**src/rtl/mc_datapath.sv**
```systemverilog
// Multi-cycle datapath: IDLE -> EXEC -> (MEM) -> WB, one instruction in flight at a time.
// Holds a register file (x0 hardwired to zero) and a small data memory, both cleared by reset.
// Build option MC_DATAPATH_PERF_EN: when defined, retired_cnt counts completed WB cycles;
// otherwise retired_cnt is tied to zero.
module mc_datapath #(
  parameter int unsigned XLEN     = 32,
  parameter int unsigned NREGS    = 32,
  parameter int unsigned DM_DEPTH = 32,
  localparam int unsigned RW      = $clog2(NREGS),
  localparam int unsigned AW      = $clog2(DM_DEPTH)
) (
  input  logic            clk,
  input  logic            rst,
  input  logic            in_valid,
  output logic            in_ready,
  input  logic [RW-1:0]   rs1,
  input  logic [RW-1:0]   rs2,
  input  logic [RW-1:0]   rd,
  input  logic [3:0]      alu_op,
  input  logic            use_imm,
  input  logic [XLEN-1:0] imm,
  input  logic            is_load,
  input  logic            is_store,
  input  logic            is_lui,
  input  logic            br_en,
  input  logic [1:0]      br_type,
  output logic            out_valid,
  output logic [XLEN-1:0] result,
  output logic            br_taken,
  output logic [AW-1:0]   dm_addr,
  output logic [31:0]     retired_cnt
);

  localparam int unsigned SW = $clog2(XLEN);

  typedef enum logic [1:0] {StIdle, StExec, StMem, StWb} state_e;

  state_e          state_q;
  logic [RW-1:0]   rs1_q, rs2_q, rd_q;
  logic [3:0]      alu_op_q;
  logic            use_imm_q;
  logic [XLEN-1:0] imm_q;
  logic            load_q, store_q, lui_q, br_en_q;
  logic [1:0]      br_type_q;
  logic            out_valid_q, br_taken_q;
  logic [XLEN-1:0] result_q;
  logic [AW-1:0]   dm_addr_q;

  logic [XLEN-1:0] regs_q [NREGS];
  logic [XLEN-1:0] mem_q  [DM_DEPTH];

  logic            single_cls;
  logic [XLEN-1:0] rs1_val, rs2_val, op_b, alu_res;
  logic [SW-1:0]   shamt;
  logic            br_cond, is_branch, rd_we;
  logic [AW-1:0]   mem_addr;

  // More than one class flag set falls back to a plain ALU instruction.
  assign single_cls = $onehot({is_load, is_store, is_lui});

  assign rs1_val   = regs_q[rs1_q];
  assign rs2_val   = regs_q[rs2_q];
  assign op_b      = use_imm_q ? imm_q : rs2_val;
  assign shamt     = op_b[SW-1:0];
  assign mem_addr  = AW'(rs1_val + imm_q);
  assign is_branch = br_en_q & ~load_q & ~store_q & ~lui_q;
  assign rd_we     = ~store_q & ~is_branch;

  // ALU: opcodes 10..15 alias to ADD.
  always_comb begin
    alu_res = rs1_val + op_b;
    case (alu_op_q)
      4'd1:    alu_res = rs1_val - op_b;
      4'd2:    alu_res = rs1_val & op_b;
      4'd3:    alu_res = rs1_val | op_b;
      4'd4:    alu_res = rs1_val ^ op_b;
      4'd5:    alu_res = rs1_val << shamt;
      4'd6:    alu_res = rs1_val >> shamt;
      4'd7:    alu_res = XLEN'($signed(rs1_val) >>> shamt);
      4'd8:    alu_res = {{(XLEN-1){1'b0}}, $signed(rs1_val) < $signed(op_b)};
      4'd9:    alu_res = {{(XLEN-1){1'b0}}, rs1_val < op_b};
      default: alu_res = rs1_val + op_b;
    endcase
  end

  // Branch compare always uses register data, never the immediate.
  always_comb begin
    case (br_type_q)
      2'd0:    br_cond = (rs1_val == rs2_val);
      2'd1:    br_cond = (rs1_val != rs2_val);
      2'd2:    br_cond = ($signed(rs1_val) < $signed(rs2_val));
      default: br_cond = ($signed(rs1_val) >= $signed(rs2_val));
    endcase
  end

  // Sequencer: latches the instruction, computes results and drives registered outputs.
  always_ff @(posedge clk or negedge rst) begin
    if (!rst) begin
      state_q     <= StIdle;
      rs1_q       <= '0;
      rs2_q       <= '0;
      rd_q        <= '0;
      alu_op_q    <= '0;
      use_imm_q   <= 1'b0;
      imm_q       <= '0;
      load_q      <= 1'b0;
      store_q     <= 1'b0;
      lui_q       <= 1'b0;
      br_en_q     <= 1'b0;
      br_type_q   <= '0;
      out_valid_q <= 1'b0;
      br_taken_q  <= 1'b0;
      result_q    <= '0;
      dm_addr_q   <= '0;
    end else begin
      case (state_q)
        StIdle: begin
          if (in_valid) begin
            rs1_q     <= rs1;
            rs2_q     <= rs2;
            rd_q      <= rd;
            alu_op_q  <= alu_op;
            use_imm_q <= use_imm;
            imm_q     <= imm;
            load_q    <= is_load & single_cls;
            store_q   <= is_store & single_cls;
            lui_q     <= is_lui & single_cls;
            br_en_q   <= br_en;
            br_type_q <= br_type;
            state_q   <= StExec;
          end
        end
        StExec: begin
          if (load_q || store_q) begin
            state_q <= StMem;
          end else begin
            result_q    <= lui_q ? imm_q : (is_branch ? '0 : alu_res);
            br_taken_q  <= is_branch & br_cond;
            out_valid_q <= 1'b1;
            state_q     <= StWb;
          end
        end
        StMem: begin
          dm_addr_q   <= mem_addr;
          result_q    <= load_q ? mem_q[mem_addr] : XLEN'(mem_addr);
          br_taken_q  <= 1'b0;
          out_valid_q <= 1'b1;
          state_q     <= StWb;
        end
        StWb: begin
          out_valid_q <= 1'b0;
          state_q     <= StIdle;
        end
        default: state_q <= StIdle;
      endcase
    end
  end

  // Architectural storage: store commits at end of MEM, register write at end of WB.
  always_ff @(posedge clk or negedge rst) begin
    if (!rst) begin
      for (int unsigned i = 0; i < NREGS; i++) regs_q[i] <= '0;
      for (int unsigned j = 0; j < DM_DEPTH; j++) mem_q[j] <= '0;
    end else begin
      if (state_q == StMem && store_q) mem_q[mem_addr] <= rs2_val;
      if (state_q == StWb && rd_we && rd_q != '0) regs_q[rd_q] <= result_q;
    end
  end

`ifdef MC_DATAPATH_PERF_EN
  logic [31:0] retired_q;

  // Retired-instruction counter, wraps naturally at 2^32.
  always_ff @(posedge clk or negedge rst) begin
    if (!rst) begin
      retired_q <= '0;
    end else if (state_q == StWb) begin
      retired_q <= retired_q + 32'd1;
    end
  end

  assign retired_cnt = retired_q;
`else
  assign retired_cnt = '0;
`endif

  assign in_ready  = (state_q == StIdle);
  assign out_valid = out_valid_q;
  assign result    = result_q;
  assign br_taken  = br_taken_q;
  assign dm_addr   = dm_addr_q;

endmodule

```
**config.mk**
```make
export PLATFORM = asap7
export DESIGN_NAME = mc_datapath
export DESIGN_NICKNAME = d
export VERILOG_FILES = /design/src/rtl/mc_datapath.sv
export SDC_FILE = /design/constraint.sdc
export NUM_CORES = 2
export LEC_CHECK = 0
export ABC_AREA = 1
export BUFFER_PORTS_ARGS = -buffer_cell BUFx2_ASAP7_75t_R
export CAP_MARGIN = 20
export CORE_MARGIN = 1
export CORE_UTILIZATION = 30
export CORNER = WC
export CTS_CLUSTER_DIAMETER = 30
export DETAILED_ROUTE_END_ITERATION = 8
export GPL_ROUTABILITY_DRIVEN = 0
export PLACE_DENSITY_LB_ADDON = 0.2
export SYNTH_ARGS = -nofsm -noshare
export SYNTH_HDL_FRONTEND = slang
export SYNTH_SLANG_ARGS = --single-unit
```
**constraint.sdc**
```tcl
# times in ps, capacitances in fF
create_clock -name clk -period 1700 [get_ports clk]
set_input_delay 255 -clock clk [delete_from_list [all_inputs] [get_ports clk]]
set_output_delay 255 -clock clk [all_outputs]
set_load 0.5 [all_outputs]
```
==> results list <==
- The flow ran to the end, and the final reports show no timing, DRC or antenna violations.
* Die height: 86.4 um
- In this run the remaining antenna-violating nets after routing total 0.
* Internal power summed over all cells: 4440 uW
- The area growth from synthesis to layout is 6.44%.
- The die covers 7460 um^2.
* Overall power of the completed layout: 9760 uW
- First-pass DRT Iterations: 5
- In the global route stage, overall resource usage came out at 11.5%.
- After detailed routing, the total wire length is 74100 um.
- Avg Vias per Cell: 8.54
- The worst setup path is of the reg -> reg kind.
* Power per cell area: 4290 nW/um^2
- Across all layers, the routed design uses 164000 vias.
- Number of buffers added on ports: 100
- After floorplanning, the core was sized to cover 7110 um^2.
- Counting along the longest clock path gives a buffer depth of 4.
* M2 wire length: 29500 um
- Setup violations remaining at the end of the flow were counted as 0.
- Synth Cell Area: 2140 um^2
- Main synth FF type: DFFASRHQNx1_ASAP7_75t_R
- Syn_area_per_cell: 0.129 um^2
- Clock tree synthesis inserted a total of 145 buffers.
- Classification of the worst-slack hold path: in -> async
* Total M4 wirelength after detailed routing: 7950 um
- Accumulated negative setup slack: 0 ps
- Gates resized during post-CTS repair numbered 0.
* Top-count cell post-synth: NOR2x1_ASAP7_75t_R
* Required time reported for the critical path endpoint: 1846 ps
* Detailed Place HPWL: 50000 um
- Maximum achievable frequency: 649 MHz
- Yosys top cell area share: 37.5%
- Worst setup skew after layout: 29.6 ps
* Total grt overflow: 0
* Yosys Warn Count: 1
- Post-CTS Hold Fix Bufs: 0
- Cell at the root of the clock tree: BUFx16f_ASAP7_75t_R
- In the final design database the tool counted 18100 nets.
- Latest clock arrival within the worst-skew pair: 188 ps
- M3 wirelength from detailed routing: 35200 um
- In the routed design, unresolved DRC markers number 0.
- Boundary pin count: 133
- The analysis attributes to net switching a power of 5300 uW.
- The first global-routing pass estimated 101000 um of wire.
* Slew of the pin with the lowest slew margin: 294 ps
- Non-Filler Cell Area, Final: 2270 um^2
* Number of violations reported at the end of detailed-routing iteration 0: 3238
* Worst-path maximum fanout: 48
* Chip width: 86.4 um
* Min cycle time layout: 1540 ps
- The floorplan has 312 rows.
- Counting flops and latches in the post-synthesis netlist gives 2115.
- Count of antenna diodes in the layout: 0
- H-tree Lvls: 4
* Placed Instance Area: 2200 um^2
- Number of sinks handled by clock tree synthesis: 2115
- Worst EP arrival: 1686 ps
- For this design the static power due to leakage is 23.3 uW.
- The number of slew-limit violations in the final report was 0.
- The share of the Yosys chip area taken by registers is 37.5%.
- Top area cells in the synthesized netlist: DFFASRHQNx1_ASAP7_75t_R, NOR2x1_ASAP7_75t_R, AO21x1_ASAP7_75t_R
- CTS clock-pin slew for the worst setup and hold paths: 21 ps
- Dividing the detail-routed wire length by the instance count gives 3.85 um.
- The post-route netlist has 9.53% of its cells at a drive strength greater than 1.
* Number of inserted filler cells in the final layout: 34000
- Cell taking the most area after synthesis: DFFASRHQNx1_ASAP7_75t_R
* Remaining max-slew budget at the tightest pin: 8.24%
* Final worst path period share: 90.6%
- The tool flagged a number of max-cap violations equal to 0.
* Ranking of synthesized cells by instance count: NOR2x1_ASAP7_75t_R, AO21x1_ASAP7_75t_R, DFFASRHQNx1_ASAP7_75t_R
* Setup repair after global routing missed its margin: no
- Maximum number of pins on one net before global-route repair: 88
* Instance count of the mapped netlist: 16600
- Combinational logic burns 70.4% of the power.
- Of the total power, the share spent switching nets is 54.3%.
* Number of buffers inserted to repair setup after CTS: 0
* Async set-or-reset flop fraction in the synthesized netlist: 100%
- Final hold viol count: 0
- The number of global-route vias before repair is 134000.
- Of the total power, the clock network draws 12.7%.
- Synthesis instantiated 51 different standard cells from the library.
- Across the VDD grid, the largest voltage drop is 2.73 mV.
- TritonCTS clock tree: done
- STA classifies the critical path startpoint as a register.
- Of the total power, registers draw 16.9%.
- The worst setup path is captured at a register.
* Effective utilization at floorplan: 30.1%
power groups by stage:
stage,registers [uW],clock network [uW],logic [uW]
global placement,1670,0,6780
global route,1670,1290,7130
CTS,1650,1250,6800
detailed placement,1660,0,6790
floorplan,1600,0,5580
finish,1650,1240,6870
registers in the layout (all words and copies together) (netlist names):
register,cells
mem_q,1024
load_q,1
br_taken,1
dm_addr,5
rd_q,5
lui_q,1
store_q,1
out_valid,1
imm_q,32
br_type_q,2
use_imm_q,1
result,32
state_q,2
rs1_q,5
regs_q,992
br_en_q,1
rs2_q,5
alu_op_q,4
logic make-up (layout without fill, tap and decap cells):
logic type / Yosys count / after routing / share of synthesized area [%]
AOI/OAI and AO/OA: 6078 / 6078 / 29.6
xor gates and xnor gates: 29 / 29 / 0.218
adders and majority gates: 27 / 27 / 0.183
buffers and inverters: 2525 / 1949 / 8.19
DFF: 2115 / 2115 / 37.5
other: 2 / 2147 / 0.00409
and+or+nand+nor: 5783 / 5783 / 24.3
cell type report:
| class | instances | area [um^2] | share of cell area, % |
|---|---|---|---|
| multi-input cells | 11900 | 1160 | 51.0 |
| flip-flops and latches | 2115 | 802 | 35.2 |
| tie cells | 2147 | 93.9 | 4.13 |
| clock buffers | 226 | 74.4 | 3.27 |
| repair buffers | 605 | 58.2 | 2.56 |
| inverters | 1087 | 50.4 | 2.21 |
| well taps | 1095 | 31.9 | 1.40 |
| clock inverters | 31 | 3.95 | 0.174 |
routing by layer:
layer / share of wire, % / global-route usage, % / vias to the layer above
M4: 11 / 3.57 / 704
M5: 1.8 / 1.31 / 12
M3: 48 / 22.8 / 9907
M6: 0.016 / 0.0148 / 8
M7: 0.031 / 0.0308 / -
M2: 40 / 28.2 / 98400
M1: - / - / 55300
worst max-delay path, cell delays in order, from the launching register on:
cell	delay [ps]
DFFASRHQNx1_ASAP7_75t_R	172
BUFx6f_ASAP7_75t_R	88
BUFx6f_ASAP7_75t_R	99
BUFx5_ASAP7_75t_R	119
BUFx2_ASAP7_75t_R	137
NAND2x1_ASAP7_75t_R	28
AO21x1_ASAP7_75t_R	38
AOI21x1_ASAP7_75t_R	21
OAI21x1_ASAP7_75t_R	23
AOI21x1_ASAP7_75t_R	76
NOR2x2_ASAP7_75t_R	71
INVx3_ASAP7_75t_R	29
OAI21x1_ASAP7_75t_R	49
NAND2x2_ASAP7_75t_R	62
NOR2x2_ASAP7_75t_R	37
NAND2x2_ASAP7_75t_R	28
INVx1_ASAP7_75t_R	15
AND2x2_ASAP7_75t_R	30
AOI21x1_ASAP7_75t_R	38
OAI21x1_ASAP7_75t_R	45
AND2x2_ASAP7_75t_R	45
OAI21x1_ASAP7_75t_R	21
NAND2x1_ASAP7_75t_R	19
AOI21x1_ASAP7_75t_R	21
OAI21x1_ASAP7_75t_R	24
AOI21x1_ASAP7_75t_R	25
stage by stage:
stage	std cells	hold WS [ps]	setup WS, ps	util, %
after floorplan	18700	96.9	568	-
final	19200	85.6	160	32.0
after CTS	19200	45.2	216	32.0
after global routing	19200	65.7	142	32.0
after detailed placement	19000	102	226	30.9
after global placement	19000	101	244	30.9
cells in the final DEF, fill, tap and decap left out, drive strengths merged, types with 88 or more instances in the layout:
cell	n
NAND2	1938
TIEHI	2115
DFFASRHQN	2115
AND2	188
AOI21	1430
INV	1112
AO21	2688
NOR2	3115
BUF	831
AND3	236
OR2	94
NAND3	88
OAI21	1209
AO32	245
OA21	356
final timing paths:
check	start	to	slack [ps]	cells after the start
min in group clk	imm[28]	imm_q[28]	100	2
worst min-delay path	rst	regs_q[549]	86	1
worst min register to register	mem_q[907]	mem_q[907]	102	2
worst max register to register	rs1_q[0]	result[27]	160	25
max in group asynchronous	rst	regs_q[144]	1080	4
worst max-delay path	rs1_q[0]	result[27]	160	25
Note: power is estimated with default switching activity, not from simulation.
